This design was run with a modified .lib file in place of the original IHP SG13G2 PDK's. Gate delays, capacitances and power were changed (see the excerpt below), so these are not the results of the original IHP SG13G2. The PDK's .lef, .gds and wire RC files are unchanged.

<file path="config.mk">
export PLATFORM = ihp-sg13g2
export DESIGN_NAME = sipo_frame_rx
export DESIGN_NICKNAME = d
export VERILOG_FILES = /design/src/rtl/sipo_frame_rx.sv
export SDC_FILE = /design/constraint.sdc
export NUM_CORES = 1
export LEC_CHECK = 0
export ABC_AREA = 1
export BUFFER_PORTS_ARGS = -buffer_cell sg13g2_buf_2
export CAP_MARGIN = 10
export CORE_AREA = 35 35 98 101
export CTS_BUF_LIST = sg13g2_buf_8
export DETAILED_ROUTE_END_ITERATION = 8
export DIE_AREA = 0 0 133 136
export LIB_FILES = /design/modified/sg13g2_stdcell_typ_1p20V_25C.lib
export PLACE_DENSITY = 0.59
export SYNTH_ARGS = -nofsm -noshare
export SYNTH_HDL_FRONTEND = slang
export SYNTH_SLANG_ARGS = --single-unit
export TNS_END_PERCENT = 100
</file>
<file path="constraint.sdc">
create_clock -name i_clk -period 0.8 [get_ports i_clk]
set_input_delay 0.08 -clock i_clk [delete_from_list [all_inputs] [get_ports i_clk]]
set_output_delay 0.08 -clock i_clk [all_outputs]
set_load 0.01 [all_outputs]
</file>
<file path="src/rtl/sipo_frame_rx.sv">
// sipo_frame_rx: serial-in/parallel-out frame receiver.
// Assembles N-bit MSB-first words from a bit-enabled serial stream with a start
// marker. Each completed word goes to a single-entry output buffer. The receiver
// also reports frame aborts (restart or gap timeout) and dropped words (overrun).
//
// Output handshake: o_valid high means o_data holds an unconsumed word. o_data
// stays stable while o_valid is high. A word transfers at any rising edge where
// o_valid && i_ready. o_valid never depends combinationally on i_ready. After
// consumption, o_data keeps the last word.
module sipo_frame_rx #(
    parameter int N       = 4,
    parameter int TIMEOUT = 8
) (
    input  logic         i_clk,
    input  logic         i_rst,
    input  logic         i_serial_in,
    input  logic         i_bit_en,
    input  logic         i_start,
    input  logic         i_ready,
    input  logic         i_clr_err,
    output logic [N-1:0] o_data,
    output logic         o_valid,
    output logic         o_frame_err,
    output logic         o_overrun,
    output logic         o_fsm_state
);

    localparam int CW = $clog2(N + 1);
    // With the timeout disabled, keep a 1-bit gap counter so the width is never zero.
    localparam int GW = (TIMEOUT > 0) ? $clog2(TIMEOUT + 1) : 1;
    localparam logic [CW-1:0] LAST_CNT = CW'(N - 1);
    localparam logic [GW-1:0] GAP_MAX  = GW'(TIMEOUT);

    typedef enum logic {
        IDLE  = 1'b0,
        SHIFT = 1'b1
    } state_t;

    state_t          state;
    logic [N-1:0]    shift_reg;
    logic [CW-1:0]   cnt;
    logic [GW-1:0]   gap;

    logic            word_done;
    logic [N-1:0]    new_word;
    logic [GW-1:0]   gap_inc;
    logic            gap_expired;

    // Current FSM state, exposed for observation.
    assign o_fsm_state = (state == SHIFT);

    // Next-word assembly, completion detect and saturating gap increment.
    always_comb begin
        word_done   = (state == SHIFT) && i_bit_en && !i_start && (cnt == LAST_CNT);
        new_word    = {shift_reg[N-2:0], i_serial_in};
        gap_inc     = (gap == {GW{1'b1}}) ? gap : gap + 1'b1;
        gap_expired = (TIMEOUT > 0) && (gap_inc == GAP_MAX);
    end

    // Frame FSM, output buffer and error flags, all registered.
    always_ff @(posedge i_clk or posedge i_rst) begin
        if (i_rst) begin
            state       <= IDLE;
            shift_reg   <= '0;
            cnt         <= '0;
            gap         <= '0;
            o_data      <= '0;
            o_valid     <= 1'b0;
            o_frame_err <= 1'b0;
            o_overrun   <= 1'b0;
        end else begin
            o_frame_err <= 1'b0;

            case (state)
                IDLE: begin
                    // Bits without a start marker are line noise between frames.
                    if (i_bit_en && i_start) begin
                        shift_reg <= {{(N-1){1'b0}}, i_serial_in};
                        cnt       <= CW'(1);
                        gap       <= '0;
                        state     <= SHIFT;
                    end
                end
                SHIFT: begin
                    if (i_bit_en && i_start) begin
                        // A restart abandons the partial word and opens a new frame.
                        o_frame_err <= 1'b1;
                        shift_reg   <= {{(N-1){1'b0}}, i_serial_in};
                        cnt         <= CW'(1);
                        gap         <= '0;
                    end else if (i_bit_en) begin
                        shift_reg <= new_word;
                        gap       <= '0;
                        if (word_done) begin
                            cnt   <= '0;
                            state <= IDLE;
                        end else begin
                            cnt <= cnt + 1'b1;
                        end
                    end else if (gap_expired) begin
                        o_frame_err <= 1'b1;
                        cnt         <= '0;
                        gap         <= '0;
                        state       <= IDLE;
                    end else begin
                        gap <= gap_inc;
                    end
                end
                default: state <= IDLE;
            endcase

            // Clear first so that a coincident new overrun below takes priority.
            if (i_clr_err) begin
                o_overrun <= 1'b0;
            end

            if (word_done) begin
                if (!o_valid || i_ready) begin
                    o_data  <= new_word;
                    o_valid <= 1'b1;
                end else begin
                    o_overrun <= 1'b1;
                end
            end else if (o_valid && i_ready) begin
                o_valid <= 1'b0;
            end
        end
    end

endmodule
</file>
<file path="ihp-sg13g2_excerpts/config.mk">
# Some lines of ihp-sg13g2/config.mk
# A value set with ?= is a default, which the design's own settings replace.
export DONT_USE_CELLS += \
sg13g2_lgcp_1 \
sg13g2_sighold \
sg13g2_slgcp_1 \
sg13g2_dfrbp_2
export CORE_MARGIN ?= 17.5
export PLACE_DENSITY ?= 0.65
export MIN_ROUTING_LAYER    ?= Metal2
export MAX_ROUTING_LAYER    ?= Metal5
</file>
<file path="ihp-sg13g2_excerpts/tech.lef">
# Some lines of ihp-sg13g2/lef/sg13g2_tech.lef
LAYER Metal1
  TYPE ROUTING ;
  DIRECTION HORIZONTAL ;
  PITCH 0.42 ;
  WIDTH 0.16 ;
END Metal1
LAYER Metal2
  TYPE ROUTING ;
  DIRECTION VERTICAL ;
  PITCH 0.48 ;
  WIDTH 0.20 ;
END Metal2
LAYER Metal3
  TYPE ROUTING ;
  DIRECTION HORIZONTAL ;
  PITCH 0.42 ;
  WIDTH 0.20 ;
END Metal3
LAYER Metal4
  TYPE ROUTING ;
  DIRECTION VERTICAL ;
  PITCH 0.48 ;
  WIDTH 0.20 ;
END Metal4
LAYER Metal5
  TYPE ROUTING ;
  DIRECTION HORIZONTAL ;
  PITCH 0.42 ;
  WIDTH 0.20 ;
END Metal5
# Some lines of ihp-sg13g2/lef/sg13g2_stdcell.lef
SITE CoreSite
  CLASS CORE ;
  SIZE 0.48 BY 3.78 ;
END CoreSite
</file>
<file path="ihp-sg13g2_excerpts/setRC.tcl">
# Some lines of ihp-sg13g2/setRC.tcl
# Resistance in kohm and capacitance in pF, per um of wire. Final timing uses extracted values instead.
set_layer_rc -layer Metal2 -resistance 2.53519E-03 -capacitance 1.69121E-04
set_layer_rc -layer Metal3 -resistance 1.54329E-03 -capacitance 1.82832E-04
set_layer_rc -layer Metal4 -resistance 6.31424E-04 -capacitance 1.66454E-04
set_layer_rc -layer Metal5 -resistance 6.84051E-04 -capacitance 8.57431E-05
set_wire_rc -signal -resistance 2.07259E-03 -capacitance 1.73072E-04
set_wire_rc -clock -resistance 2.48603E-03 -capacitance 1.44812E-04
</file>
<file path="ihp-sg13g2_excerpts/modified/cells.lib">
/* modified .lib (not the original values) */
/* Excerpt of the modified library that the flow read. It holds, for a selection of cell families,
   the type with the most instances after synthesis of run 1. Some cells of the worst setup path
   after layout of run 1 are included. Delay tables are given for some arcs of that path, cut to the
   rows and columns near its slews and loads. The other tables are samples, cut to their first index
   points. Everything else is left out. */
/* /design/modified/sg13g2_stdcell_typ_1p20V_25C.lib (modified) */
library (sg13g2_stdcell_typ_1p20V_25C) {
  delay_model : table_lookup;
  capacitive_load_unit (1,pf);
  leakage_power_unit : "1pW";
  time_unit : "1ns";
  voltage_unit : "1V";
  nom_voltage : 1.2;
  power_lut_template (POWER_7x7ds1) {
    variable_1 : input_transition_time;
    variable_2 : total_output_net_capacitance;
  }
  lu_table_template (TIMING_DELAY_7x7ds1) {
    variable_1 : input_net_transition;
    variable_2 : total_output_net_capacitance;
  }
  power_lut_template (passive_POWER_7x1ds1) {
    variable_1 : input_transition_time;
  }
  cell (sg13g2_a21oi_1) {
    area : 9.072;
    cell_leakage_power : 72.1205;
    pin (Y) {
      direction : "output";
      function : "!((A1*A2)+B1)";
      timing () {
        related_pin : "A1";
        timing_sense : negative_unate;
        timing_type : combinational;
        cell_rise (TIMING_DELAY_7x7ds1) {
          index_1 ("0.0186, 0.0966");
          index_2 ("0.001, 0.0234, 0.039");
          values ( \
            "0.0290843, 0.110796, 0.166616", \
            "0.0450416, 0.13092, 0.187004" \
          );
        }
      }
      internal_power () {
        related_pin : "B1";
        rise_power (POWER_7x7ds1) {
          index_1 ("0.0186, 0.0966, 0.174");
          index_2 ("0.001, 0.0234");
          values ( \
            "0.00220478, 0.00264468", \
            "0.00214634, 0.00240001", \
            "0.00229774, 0.00232475" \
          );
        }
      }
    }
    pin (A1) {
      direction : "input";
      capacitance : 0.00247141;
      rise_capacitance : 0.00244845;
      fall_capacitance : 0.00249437;
    }
    pin (A2) {
      direction : "input";
      capacitance : 0.00250058;
      rise_capacitance : 0.00253857;
      fall_capacitance : 0.00246259;
    }
    pin (B1) {
      direction : "input";
      capacitance : 0.0023602;
      rise_capacitance : 0.00241802;
      fall_capacitance : 0.00230239;
    }
  }
  cell (sg13g2_and2_1) {
    area : 9.072;
    cell_leakage_power : 166.508;
    pin (X) {
      direction : "output";
      function : "(A*B)";
      timing () {
        related_pin : "A";
        timing_sense : positive_unate;
        timing_type : combinational;
        cell_rise (TIMING_DELAY_7x7ds1) {
          index_1 ("0.0186, 0.0966, 0.174");
          index_2 ("0.001, 0.0234, 0.039");
          values ( \
            "0.052375, 0.106715, 0.14124", \
            "0.0778049, 0.132914, 0.167379", \
            "0.0944927, 0.150254, 0.184898" \
          );
        }
      }
    }
    pin (A) {
      direction : "input";
      capacitance : 0.00279682;
      rise_capacitance : 0.00279881;
      fall_capacitance : 0.00279481;
    }
    pin (B) {
      direction : "input";
      capacitance : 0.00278973;
      rise_capacitance : 0.00284845;
      fall_capacitance : 0.00273101;
    }
  }
  cell (sg13g2_buf_1) {
    area : 7.2576;
    pin (X) {
      direction : "output";
      function : "A";
      timing () {
        related_pin : "A";
        timing_sense : positive_unate;
        timing_type : combinational;
        cell_rise (TIMING_DELAY_7x7ds1) {
          index_1 ("0.0186, 0.0966, 0.174, 0.3294");
          index_2 ("0.001, 0.0234");
          values ( \
            "0.0497009, 0.115315", \
            "0.0829743, 0.149228", \
            "0.103788, 0.170779", \
            "0.132908, 0.202704" \
          );
        }
      }
    }
    pin (A) {
      direction : "input";
      capacitance : 0.00212759;
      rise_capacitance : 0.00215517;
      fall_capacitance : 0.00210001;
    }
  }
  cell (sg13g2_dfrbpq_1) {
    area : 48.9888;
    cell_leakage_power : 612.619;
    pin (Q) {
      direction : "output";
      function : "IQ";
      timing () {
        related_pin : "CLK";
        timing_sense : non_unate;
        timing_type : rising_edge;
        cell_rise (TIMING_DELAY_7x7ds1) {
          index_1 ("0.0186, 0.0966");
          index_2 ("0.001, 0.0234, 0.039");
          values ( \
            "0.146933, 0.208263, 0.24898", \
            "0.18225, 0.24412, 0.284946" \
          );
        }
      }
    }
    pin (CLK) {
      direction : "input";
      capacitance : 0.00232653;
      rise_capacitance : 0.00249425;
      fall_capacitance : 0.00213085;
      internal_power () {
        rise_power (passive_POWER_7x1ds1) {
          index_1 ("0.0186, 0.0966, 0.174");
          values ( \
            "0.0109363, 0.0105539, 0.01058" \
          );
        }
      }
    }
    pin (D) {
      direction : "input";
      capacitance : 0.00119248;
      rise_capacitance : 0.00118401;
      fall_capacitance : 0.00120096;
    }
    pin (RESET_B) {
      direction : "input";
      capacitance : 0.00427279;
      rise_capacitance : 0.00428114;
      fall_capacitance : 0.00426584;
    }
    ff (IQ,IQN) {
      clear : "RESET_B'";
      clocked_on : "CLK";
      next_state : "D";
    }
  }
  cell (sg13g2_inv_1) {
    area : 5.4432;
    cell_leakage_power : 38.432;
    pin (Y) {
      direction : "output";
      function : "!(A)";
    }
    pin (A) {
      direction : "input";
      capacitance : 0.00295347;
      rise_capacitance : 0.00300678;
      fall_capacitance : 0.00290018;
    }
  }
  cell (sg13g2_inv_2) {
    area : 7.2576;
    pin (Y) {
      direction : "output";
      function : "!(A)";
      timing () {
        related_pin : "A";
        timing_sense : negative_unate;
        timing_type : combinational;
        cell_fall (TIMING_DELAY_7x7ds1) {
          index_1 ("0.0186, 0.0966");
          index_2 ("0.001, 0.0468, 0.078");
          values ( \
            "0.0202443, 0.0838503, 0.124203", \
            "0.0400352, 0.137181, 0.181397" \
          );
        }
      }
    }
    pin (A) {
      direction : "input";
      capacitance : 0.00584513;
      rise_capacitance : 0.00594969;
      fall_capacitance : 0.00574055;
    }
  }
  cell (sg13g2_mux2_1) {
    area : 18.144;
    cell_leakage_power : 266.046;
    pin (X) {
      direction : "output";
      function : "(!S*A0)+(S*A1)";
      timing () {
        related_pin : "A0";
        timing_sense : positive_unate;
        timing_type : combinational;
        cell_rise (TIMING_DELAY_7x7ds1) {
          index_1 ("0.0186, 0.0966");
          index_2 ("0.001, 0.0234, 0.039");
          values ( \
            "0.0474351, 0.0898365, 0.116489", \
            "0.068758, 0.111359, 0.138069" \
          );
        }
      }
    }
    pin (A0) {
      direction : "input";
      capacitance : 0.00241908;
      rise_capacitance : 0.00245602;
      fall_capacitance : 0.00238213;
    }
    pin (A1) {
      direction : "input";
      capacitance : 0.00250961;
      rise_capacitance : 0.0025464;
      fall_capacitance : 0.00247282;
    }
    pin (S) {
      direction : "input";
      capacitance : 0.00439377;
      rise_capacitance : 0.00443403;
      fall_capacitance : 0.00435351;
    }
  }
  cell (sg13g2_nand2_1) {
    area : 7.2576;
    cell_leakage_power : 80.4331;
    pin (Y) {
      direction : "output";
      function : "!(A*B)";
      timing () {
        related_pin : "B";
        timing_sense : negative_unate;
        timing_type : combinational;
        cell_rise (TIMING_DELAY_7x7ds1) {
          index_1 ("0.0186, 0.0966");
          index_2 ("0.001, 0.0234");
          values ( \
            "0.0182706, 0.0622635", \
            "0.0360433, 0.0920964" \
          );
        }
      }
      internal_power () {
        related_pin : "B";
        rise_power (POWER_7x7ds1) {
          index_1 ("0.0186, 0.0966");
          index_2 ("0.001, 0.0234, 0.039");
          values ( \
            "0.0017647, 0.00189817, 0.00187584", \
            "0.00162669, 0.00177502, 0.00177972" \
          );
        }
      }
    }
    pin (A) {
      direction : "input";
      capacitance : 0.00274163;
      rise_capacitance : 0.00278126;
      fall_capacitance : 0.00270201;
    }
    pin (B) {
      direction : "input";
      capacitance : 0.00282921;
      rise_capacitance : 0.00294123;
      fall_capacitance : 0.00271719;
    }
  }
  cell (sg13g2_nand4_1) {
    area : 10.8864;
    pin (Y) {
      direction : "output";
      function : "!(A*B*C*D)";
      timing () {
        related_pin : "A";
        timing_sense : negative_unate;
        timing_type : combinational;
        cell_fall (TIMING_DELAY_7x7ds1) {
          index_1 ("0.0186, 0.0966");
          index_2 ("0.001, 0.0234");
          values ( \
            "0.0394281, 0.162985", \
            "0.0574658, 0.185956" \
          );
        }
      }
    }
    pin (A) {
      direction : "input";
      capacitance : 0.00272748;
      rise_capacitance : 0.00275735;
      fall_capacitance : 0.0026976;
    }
    pin (B) {
      direction : "input";
      capacitance : 0.00285982;
      rise_capacitance : 0.00295163;
      fall_capacitance : 0.00276801;
    }
    pin (C) {
      direction : "input";
      capacitance : 0.00287762;
      rise_capacitance : 0.0029815;
      fall_capacitance : 0.00277373;
    }
    pin (D) {
      direction : "input";
      capacitance : 0.00284937;
      rise_capacitance : 0.00296521;
      fall_capacitance : 0.00273355;
    }
  }
  cell (sg13g2_nor2_2) {
    area : 10.8864;
    cell_leakage_power : 184.106;
    pin (Y) {
      direction : "output";
      function : "!(A+B)";
      timing () {
        related_pin : "A";
        timing_sense : negative_unate;
        timing_type : combinational;
        cell_rise (TIMING_DELAY_7x7ds1) {
          index_1 ("0.0186, 0.0966");
          index_2 ("0.0234, 0.039, 0.0648");
          values ( \
            "0.0987688, 0.140951, 0.210404", \
            "0.127315, 0.170237, 0.240084" \
          );
        }
      }
    }
    pin (A) {
      direction : "input";
      capacitance : 0.00452659;
      rise_capacitance : 0.00449093;
      fall_capacitance : 0.00456225;
    }
    pin (B) {
      direction : "input";
      capacitance : 0.00437137;
      rise_capacitance : 0.00448587;
      fall_capacitance : 0.00425686;
    }
  }
  cell (sg13g2_o21ai_1) {
    area : 9.072;
    cell_leakage_power : 96.2464;
    pin (Y) {
      direction : "output";
      function : "!((A1+A2)*B1)";
      timing () {
        related_pin : "A1";
        timing_sense : negative_unate;
        timing_type : combinational;
        cell_rise (TIMING_DELAY_7x7ds1) {
          index_1 ("0.0186, 0.0966");
          index_2 ("0.001, 0.0234, 0.039");
          values ( \
            "0.0487943, 0.163248, 0.241618", \
            "0.0696043, 0.186903, 0.265481" \
          );
        }
      }
    }
    pin (A1) {
      direction : "input";
      capacitance : 0.00380985;
      rise_capacitance : 0.00391452;
      fall_capacitance : 0.00370518;
    }
    pin (A2) {
      direction : "input";
      capacitance : 0.00377488;
      rise_capacitance : 0.00398612;
      fall_capacitance : 0.00356364;
    }
    pin (B1) {
      direction : "input";
      capacitance : 0.00362688;
      rise_capacitance : 0.00372857;
      fall_capacitance : 0.00352519;
    }
  }
  cell (sg13g2_xnor2_1) {
    area : 14.5152;
    cell_leakage_power : 198.662;
    pin (Y) {
      direction : "output";
      function : "!(A^B)";
      timing () {
        related_pin : "A";
        timing_sense : non_unate;
        timing_type : combinational;
        cell_rise (TIMING_DELAY_7x7ds1) {
          index_1 ("0.0186, 0.0966, 0.174");
          index_2 ("0.001, 0.0234, 0.039");
          values ( \
            "0.0587478, 0.201328, 0.298455", \
            "0.0884928, 0.23607, 0.333589", \
            "0.106971, 0.266076, 0.364438" \
          );
        }
      }
    }
    pin (A) {
      direction : "input";
      capacitance : 0.00539692;
      rise_capacitance : 0.00542878;
      fall_capacitance : 0.00536506;
    }
    pin (B) {
      direction : "input";
      capacitance : 0.00488478;
      rise_capacitance : 0.00490523;
      fall_capacitance : 0.00486433;
    }
  }
}
</file>
Results with the modified .lib:
* Cells and area after synthesis of run 1, for the excerpt's cell types *
instances and area
  cell             number  total area (sq um)
  nand2_1          26      188.7
  dfrbpq_1         18      881.8
  a21oi_1          13      117.9
  inv_1            10      54.4
  nand4_1          5       54.4
  o21ai_1          4       36.3
  nor2_2           2       21.8
  inv_2            2       14.5
  mux2_1           1       18.1
  xnor2_1          1       14.5
  and2_1           1       9.1
  other types (4)  10      90.7
  all cells        93      1502.3

* Cell delays on the worst setup path of the routed design of run 1 *
Loads are pin plus wire capacitance. Wire resistance can move a delay away from a plain table lookup.

launch
  kind = register -> register
  clock arrival at the launching flip-flop = 0.1365 ns

arc by arc
  cell      pins      edge in and out  input wire delay (ns)  slew at the input (ns)  load capacitance (pF)  arc delay (ns)  arrival at the output (ns)
  dfrbpq_1  CLK -> Q  rise -> rise     0.0000                 0.0246                  0.0194                 0.2000          0.3364
  inv_2     A -> Y    rise -> fall     0.0003                 0.0812                  0.0150                 0.0638          0.4005
  nor2_2    A -> Y    fall -> rise     0.0001                 0.0453                  0.0288                 0.1228          0.5235
  buf_1     A -> X    rise -> rise     0.0004                 0.1231                  0.0109                 0.1194          0.6433
  nand4_1   A -> Y    rise -> fall     0.0000                 0.0550                  0.0040                 0.0646          0.7080
  nand2_1   B -> Y    fall -> rise     0.0000                 0.0612                  0.0017                 0.0295          0.7376

end of the path
  data arrival time = 0.7376 ns
  required time = 0.8289 ns
  path slack = 0.0914 ns

Results with the modified .lib:
==> metrics.cfg, run 1 <==
[layout]
fin_cells = 118
fin_area_mm2 = 0.00179
fin_nets = 125
n_antenna_cell = 0
fillers = 246
drive_above_1_share_pct = 20.3
largestRegisters = gap x4, o_data x4
area_growth_pct = 19.0

[clock_tree]
clkLatencyLatePin_ns = 0.14
cts-htree-levels = 2
cts_tree = built
cts.sinks = 18
cts.repair.resized = 0
cts_setup_buffers = 0
clk_pin_slew_ns = 0.02
cts_made_buffers = 5
cts_buffer_depth = 2
postCtsHoldBufs = 0
cts_root_buf = buf_8

[logic_synthesis]
ys.flop_type = dfrbpq_1
ys_top_cells_by_area = dfrbpq_1, nand2_1, a21oi_1
synth_cell_type_count = 15
ys_warn_count = 1
netlist_instances = 93
yosysTopAreaCellShare_pct = 58.7
synth_top_area_cell = dfrbpq_1
ys_seq_area_share_pct = 58.7
synth_common_cells = nand2_1, dfrbpq_1, a21oi_1
syn_area_mm2 = 0.00150
avgSynthCellArea_um2 = 16.2
yosysMostFrequentCell = nand2_1
syn_nets = 100
ys_ff_latch = 18

[sta]
finalHoldViolCount = 0
finalSetupTns_ns = 0
setup_ws_ns = 0.0914
fmax_mhz = 1410
fin_skew_ns = 0.00189
drv_fanout = 0
max_slew.worst_pin.slew_ns = 0.151
post-route-period-util_pct = 88.6
finalSetupViolations = 0
min_period_ns = 0.709
drv_slew = 0
rsz0062_at_grt = false
relSlewSlack_pct = 94.0

[critical_path]
cp_data_required_time_ns = 0.83
path_class = reg -> reg
arrival_ns = 0.74
cp-start-kind = flop
cp_max_fo = 8
cp-end-kind = flop

[floorplan]
die-width_um = 133
nWellTaps = 0
floorplan.initialDensity_pct = 39.5
io_pins = 15
coreArea_mm2 = 0.00380
die_height_um = 136
dieArea_mm2 = 0.0181
row_count = 16

[place]
placed_cell_area_mm2 = 0.00166
place_hpwl_um = 2120
dp_slack_ns = 0.0867
dp.cells = 111
place_congestion = 0.490
io_buffer_count = 14

[power]
powerDensity_mw_per_mm2 = 1660
peakVddDrop_mv = 22.0
p_leak_uw = 0.0892

[grt]
grt_pass1_wl_um = 4350
track_usage_pct = 2.26
grt_max_degree = 9
antenna_found_initial = 0
overflow = 0
grt_pass1_vias = 698

[route]
firstDrtPassIters = 4
drt_wl_total_um = 2620
vias = 656
post_drt_via_cell_ratio = 5.56
drc = 0
wl_per_cell_um = 22.2
postRouteAntennaNets = 0
drt_iter0_drc = 35

[hold_path]
hold_path_class = in -> reg

[outcome]
run_status = completed

[flow_run]
maxCapViolations = 0

[logic make-up after synthesis]
logic type,Yosys count,share of synthesized area (%)
simple gates,44,24.3
flops,18,58.7
compound gates,17,10.3
buf+inv,12,4.59
xor+xnor,1,0.966
mux,1,1.21
[path summary, 6_finish.rpt]
check                                 start          end  slack, ns  cells past startpoint
worst max-delay path            o_fsm_state    o_data[0]       0.09                      5
worst min-delay path              i_clr_err    o_overrun       0.09                      3
worst max register to register  o_fsm_state    o_data[0]       0.09                      5
worst min register to register    o_data[0]    o_data[0]       0.24                      2
max in group asynchronous             i_rst    o_data[0]       0.43                      3
min in group asynchronous             i_rst  o_frame_err       0.34                      3
[critical path: stages, from the launching register on]
cell	delay, ns
dfrbpq_1	0.20
inv_2	0.06
nor2_2	0.12
buf_1	0.12
nand4_1	0.06
nand2_1	0.03
[where the power goes]
part / internal, uW / switching (uW)
Clock: 771 / 219
Combinational: 206 / 200
Sequential: 1490 / 86.6
Total: 2470 / 505
[cells in the final DEF, fill, tap and decap left out, types with 3 or more instances in the layout]
cell      netlist  final
nand2_1        26     26
dfrbpq_1       18     18
buf_2           0     14
a21oi_1        13     13
inv_1          10     12
nand4_1         5      5
nand2b_1        5      5
buf_8           0      5
o21ai_1         4      4
buf_1           0      4
nand3_1         3      3
[routing by layer]
| metal | track usage, % | wire length, um |
|---|---|---|
| Metal2 | 5.32 | 1450 |
| Metal3 | 3.87 | 1140 |
| Metal5 | 0 | 0 |
| Metal4 | 0 | 24 |
[metrics by stage]
stage | power [uW] | hold WS, ns | util [%]
after floorplan | 1800 | 0.157 | -
after global placement | 2000 | 0.233 | 43.6
after detailed placement | 2010 | 0.236 | 43.6
after CTS | 3010 | 0.0913 | 47.0
after global routing | 3110 | 0.0889 | 47.0
final | 2970 | 0.0940 | 47.0
[area by class of cell]
type / instances / area (um2) / share of cell area, %
Multi-Input combinational cell: 63 / 552 / 30.9
Sequential cell: 18 / 882 / 49.3
Inverter: 12 / 68.9 / 3.86
Timing Repair Buffer: 18 / 156 / 8.73
Clock buffer: 5 / 118 / 6.60
Clock inverter: 2 / 10.9 / 0.609
No activity file was read; power rests on OpenSTA's default activity.
==> inputs of run 2 (changes only) <==
Settings changed: ABC_AREA 1 to default, PLACE_DENSITY 0.59 to 0.58.
Results with the modified .lib:
==> run 2 against run 1 <==
Clock power is essentially flat. Critical path depth shrank 1. Design area shrank 1.4%. Sequential share of layout area grew 0.71 points. Non-clock buffer count grew 2. Combinational power shrank 21%. Highest routed layer unchanged. Largest cell class unchanged.
==> metrics.cfg, run 2 <==
[outcome]
run_status = completed

[sta]
min_period_ns = 0.707  ; -0.00196 ns
post-route-period-util_pct = 88.3  ; -0.25 points
setup_ws_ns = 0.0933  ; +0.00196 ns
fmax_mhz = 1420  ; +0.28%
finalHoldViolCount = 0  ; unchanged
rsz0062_at_grt = false
finalSetupTns_ns = 0  ; unchanged
finalSetupViolations = 0  ; unchanged
relSlewSlack_pct = 92.9  ; -1.0 points
drv_fanout = 0  ; unchanged
fin_skew_ns = 0.00208  ; +0.000187 ns
drv_slew = 0  ; unchanged
max_slew.worst_pin.slew_ns = 0.177  ; +0.0262 ns

[layout]
n_antenna_cell = 0  ; unchanged
largestRegisters = gap x4, o_data x4
drive_above_1_share_pct = 21.5  ; +1.2 points
fin_nets = 114  ; -8.8%
area_growth_pct = 19.9
final_cell_mix = dfrbpq_1, buf_2, o21ai_1, nand2_1, inv_1
fin_area_mm2 = 0.00176  ; -1.4%
final_common_cell = dfrbpq_1

[logic_synthesis]
ys.flop_type = dfrbpq_1
synth_top_area_cell = dfrbpq_1
ys_ff_latch = 18  ; unchanged
synth_common_cells = dfrbpq_1, nand2_1, o21ai_1
yosysMostFrequentCell = dfrbpq_1
netlist_instances = 81  ; -13%
ys_top_cells_by_area = dfrbpq_1, o21ai_1, mux2_1
syn_nets = 88  ; -12%
syn_area_mm2 = 0.00147  ; -2.2%
ys_warn_count = 1  ; unchanged
yosysTopAreaCellShare_pct = 60.0  ; +1.3 points
synth_cell_type_count = 19  ; +4
avgSynthCellArea_um2 = 18.1  ; +12%
ys_seq_area_share_pct = 60.0  ; +1.3 points

[critical_path]
rrSetupSlack_ns = 0.09  ; about the same
crit_chain = nand3b_1, or3_1, nor2b_2, mux2_1
cp-start-kind = flop
path_class = reg -> reg
r2r_end = o_data[0]
cp_max_fo = 4  ; -4
r2r_start = cnt[1]
arrival_ns = 0.74  ; about the same
ff2ff_path_depth = 4  ; -1
cp-end-kind = flop
cp_slowest_cell = dfrbpq_1
slowest_delay_ns = 0.18  ; -0.02 ns
cp_data_required_time_ns = 0.83  ; about the same

[route]
drt_iter0_drc = 75  ; +110%
drt_wl_total_um = 2520  ; -3.6%
drc = 0  ; unchanged
vias = 605  ; -7.8%
post_drt_via_cell_ratio = 5.65  ; +1.7%
postRouteAntennaNets = 0  ; unchanged
firstDrtPassIters = 4  ; unchanged
wl_per_cell_um = 23.6  ; +6.3%

[clock_tree]
clkLatencyLatePin_ns = 0.14  ; about the same
cts_root_buf = buf_8
cts_buffer_depth = 2  ; unchanged
postCtsHoldBufs = 0  ; unchanged
cts_made_buffers = 5  ; unchanged
cts_setup_buffers = 0  ; unchanged
cts_tree = built
cts.sinks = 18  ; unchanged
cts.repair.resized = 0  ; unchanged
clk_pin_slew_ns = 0.02  ; about the same
cts-htree-levels = 2  ; unchanged

[floorplan]
nWellTaps = 0  ; unchanged
io_pins = 15  ; unchanged
row_count = 16  ; unchanged
dieArea_mm2 = 0.0181  ; unchanged
die_height_um = 136  ; unchanged
die-width_um = 133  ; unchanged
floorplan.initialDensity_pct = 38.6  ; -0.86 points
coreArea_mm2 = 0.00380  ; unchanged

[hold_path]
hp-start = i_serial_in
hold_path_class = in -> reg
hold_end = shift_reg[0]
hold_depth = 2  ; -1

[place]
dp_slack_ns = 0.0991  ; +0.0124 ns
placed_cell_area_mm2 = 0.00163  ; -1.5%
place_hpwl_um = 2000  ; -5.9%
place_congestion = 0.492  ; +0.43%
io_buffer_count = 14  ; unchanged

[flow_run]
maxCapViolations = 0  ; unchanged

[grt]
grt_pass1_vias = 622  ; -11%
grt_max_degree = 9  ; unchanged
antenna_found_initial = 0  ; unchanged
track_usage_pct = 2.05  ; -0.21 points
overflow = 0  ; unchanged
grt_pass1_wl_um = 3840  ; -12%

[power]
p_leak_uw = 0.0912  ; +2.3%
peakVddDrop_mv = 5.40  ; -75%
powerDensity_mw_per_mm2 = 1570  ; -5.9%

run 2: worst max path at each step:
stage,start,to,slack (ns),cells past startpoint
6_report,cnt[1],o_data[0],0.09,4
5_1_grt,o_fsm_state,o_data[0],0.05,4
4_1_cts,cnt[1],o_data[0],0.09,4
3_5_place_dp,i_start,o_data[2],0.1,5
3_3_place_gp,cnt[1],o_data[0],0.10,4
2_1_floorplan,o_fsm_state,o_data[2],0.06,4
run 2: through the flow:
stage	hold slack, ns	total power (uW)	utilization, %	instances
floorplan	0.145	1620	-	81
global placement	0.220	1790	42.9	100
detailed placement	0.221	1790	42.9	100
CTS	0.0930	2790	46.3	107
global route	0.0962	2860	46.3	107
finish	0.0974	2760	46.3	107
run 2: cells by family after synthesis:
group,after synthesis,synth area share [%]
simple gates,32,18.8
compound gates,19,12.1
flops,18,60.0
buf+inv,7,2.96
mux,5,6.17
run 2: cell type report:
type | count | area, um2
clock buffers | 5 | 118
fillers | 232 | 2040
repair buffers | 20 | 172
flip-flops and latches | 18 | 882
clock inverters | 2 | 10.9
multi-input cells | 56 | 544
inverters | 6 | 34.5
run 2: layer usage:
layer   vias to the layer above  track usage [%]  wire [um]
Metal2                      260             4.64       1250
Metal4                        0                0         24
Metal5                        -                0          0
Metal3                        7             3.65       1250
Metal1                      338                -          -
run 2: report_power, final:
group,switching (uW),internal (uW)
combinational,142,179
sequential,49.1,1400
clock,220,771
run 2: worst max-delay path: cells and delay by family (launching register included):
family / cells / cell delay, ns
simple gates: 3 / 0.30
flops: 1 / 0.18
mux: 1 / 0.11
==> inputs of run 3 (changes only) <==
Settings changed: BUFFER_PORTS_ARGS -buffer_cell sg13g2_buf_2 to default, DONT_BUFFER_PORTS from default to 1, PLACE_DENSITY 0.58 to 0.54.
Results with the modified .lib:
==> run 3 against run 2 <==
Clock skew is essentially flat. Design area decreased by 7.0%. Largest cell class unchanged. Critical path type unchanged. Combinational power decreased by 39%. Utilization shrank 3.2 points. Via count is 6.9% lower. Wire length down 4.0%.
==> metrics.cfg, run 3 (same netlist as run 2, synthesis figures left out) <==
[clock_tree]
cts_buffer_depth = 2  ; unchanged
postCtsHoldBufs = 0  ; unchanged
cts_setup_buffers = 0  ; unchanged
clkLatencyLatePin_ns = 0.14  ; about the same
cts-htree-levels = 2  ; unchanged
cts_root_buf = buf_8
cts.sinks = 18  ; unchanged
cts_tree = built
clk_pin_slew_ns = 0.02  ; about the same
cts_made_buffers = 5  ; unchanged
cts.repair.resized = 0  ; unchanged

[route]
drc = 0  ; unchanged
wl_per_cell_um = 26.6  ; +13%
post_drt_via_cell_ratio = 6.19  ; +9.4%
firstDrtPassIters = 4  ; unchanged
drt_wl_total_um = 2420  ; -4.0%
postRouteAntennaNets = 0  ; unchanged
vias = 563  ; -6.9%
drt_iter0_drc = 55  ; -27%

[sta]
rsz0062_at_grt = false
min_period_ns = 0.684  ; -0.0229 ns
post-route-period-util_pct = 85.5  ; -2.9 points
finalSetupViolations = 0  ; unchanged
finalHoldViolCount = 0  ; unchanged
setup_ws_ns = 0.116  ; +0.0229 ns
fmax_mhz = 1460  ; +3.3%
finalSetupTns_ns = 0  ; unchanged
fin_skew_ns = 0.00185  ; -0.000227 ns
relSlewSlack_pct = 92.5  ; -0.42 points
drv_slew = 0  ; unchanged
drv_fanout = 0  ; unchanged
max_slew.worst_pin.slew_ns = 0.188  ; +0.0105 ns

[layout]
final_common_cell = dfrbpq_1
fin_nets = 98  ; -14%
seq_area_um2 = 882  ; unchanged
multiInputGateArea_um2 = 544  ; unchanged
largestRegisters = gap x4, o_data x4
area_growth_pct = 11.5
final_cell_mix = dfrbpq_1, o21ai_1, nand2_1
drive_above_1_share_pct = 12.1  ; -9.4 points
fillers = 233  ; +0.43%
n_antenna_cell = 0  ; unchanged

[floorplan]
die_height_um = 136  ; unchanged
floorplan.initialDensity_pct = 38.6  ; unchanged
die-width_um = 133  ; unchanged
row_count = 16  ; unchanged
io_pins = 15  ; unchanged
dieArea_mm2 = 0.0181  ; unchanged
coreArea_mm2 = 0.00380  ; unchanged
nWellTaps = 0  ; unchanged

[grt]
track_usage_pct = 2.03  ; -0.022 points
grt_pass1_vias = 563  ; -9.5%
overflow = 0  ; unchanged
antenna_found_initial = 0  ; unchanged
grt_max_degree = 14  ; +5
grt_pass1_wl_um = 3690  ; -3.8%

[hold_path]
hold_path_class = in -> reg
hp-start = i_start

[critical_path]
cp-startpoint = cnt[1]
cp-start-kind = flop
r2r_start = cnt[1]
arrival_ns = 0.71  ; -0.03 ns
path_class = reg -> reg
cp-end-kind = flop
cp_max_fo = 4  ; unchanged
cp_data_required_time_ns = 0.83  ; about the same

[flow_run]
maxCapViolations = 0  ; unchanged

[power]
p_leak_uw = 0.0960  ; +5.2%
powerDensity_mw_per_mm2 = 1630  ; +3.8%
peakVddDrop_mv = 9.53  ; +76%

[place]
dp_slack_ns = 0.108  ; +0.00929 ns
place_hpwl_um = 1930  ; -3.6%
place_congestion = 0.480  ; -2.5%
io_buffer_count = 0  ; -14

[outcome]
run_status = completed

run 3: layout make-up:
cell class / instances / share of cell area [%]
clock buffer: 5 / 7.20
clock inverter: 2 / 0.664
inverter: 6 / 2.10
multi-input combinational: 56 / 33.2
sequential: 18 / 53.8
timing repair buffer: 4 / 2.99
run 3: worst paths after layout:
kind / to / slack [ns] / cells past startpoint
max in group asynchronous: o_valid / 0.42 / 2
hold reg to reg: cnt[2] / 0.23 / 2
min in group asynchronous: cnt[2] / 0.22 / 1
setup / recovery: o_data[0] / 0.12 / 4
hold / removal: shift_reg[1] / 0.01 / 1
setup reg to reg: o_data[0] / 0.12 / 4
run 3: stage by stage:
step	utilization, %	std cells	power, uW	cell area, um2	hold WS, ns
floorplan	-	81	1620	1470	0.145
global placement	39.7	84	1690	1510	0.152
detailed placement	39.7	84	1700	1510	0.155
CTS	43.1	91	2700	1640	0.00711
global route	43.1	91	2760	1640	0.00130
finish	43.1	91	2670	1640	0.00997
run 3: routing by layer:
layer   vias to the layer above  routed length, um  part of all wire (%)  GRT usage, %
Metal5                        -                  0                     0             0
Metal4                        0                 22                  0.91             0
Metal3                        8               1200                    49          3.62
Metal2                      244               1200                    50          4.59
Metal1                      311                  -                     -             -
run 3: worst max-delay path, cell delays in order (launching register included):
cell      delay, ns
dfrbpq_1       0.18
nand3b_1       0.08
or3_1          0.12
nor2b_2        0.09
mux2_1         0.11
run 3: power by group:
| group | internal, uW | switching [uW] |
|---|---|---|
| clock | 771 | 221 |
| combinational | 105 | 91.9 |
| sequential | 1400 | 76.0 |
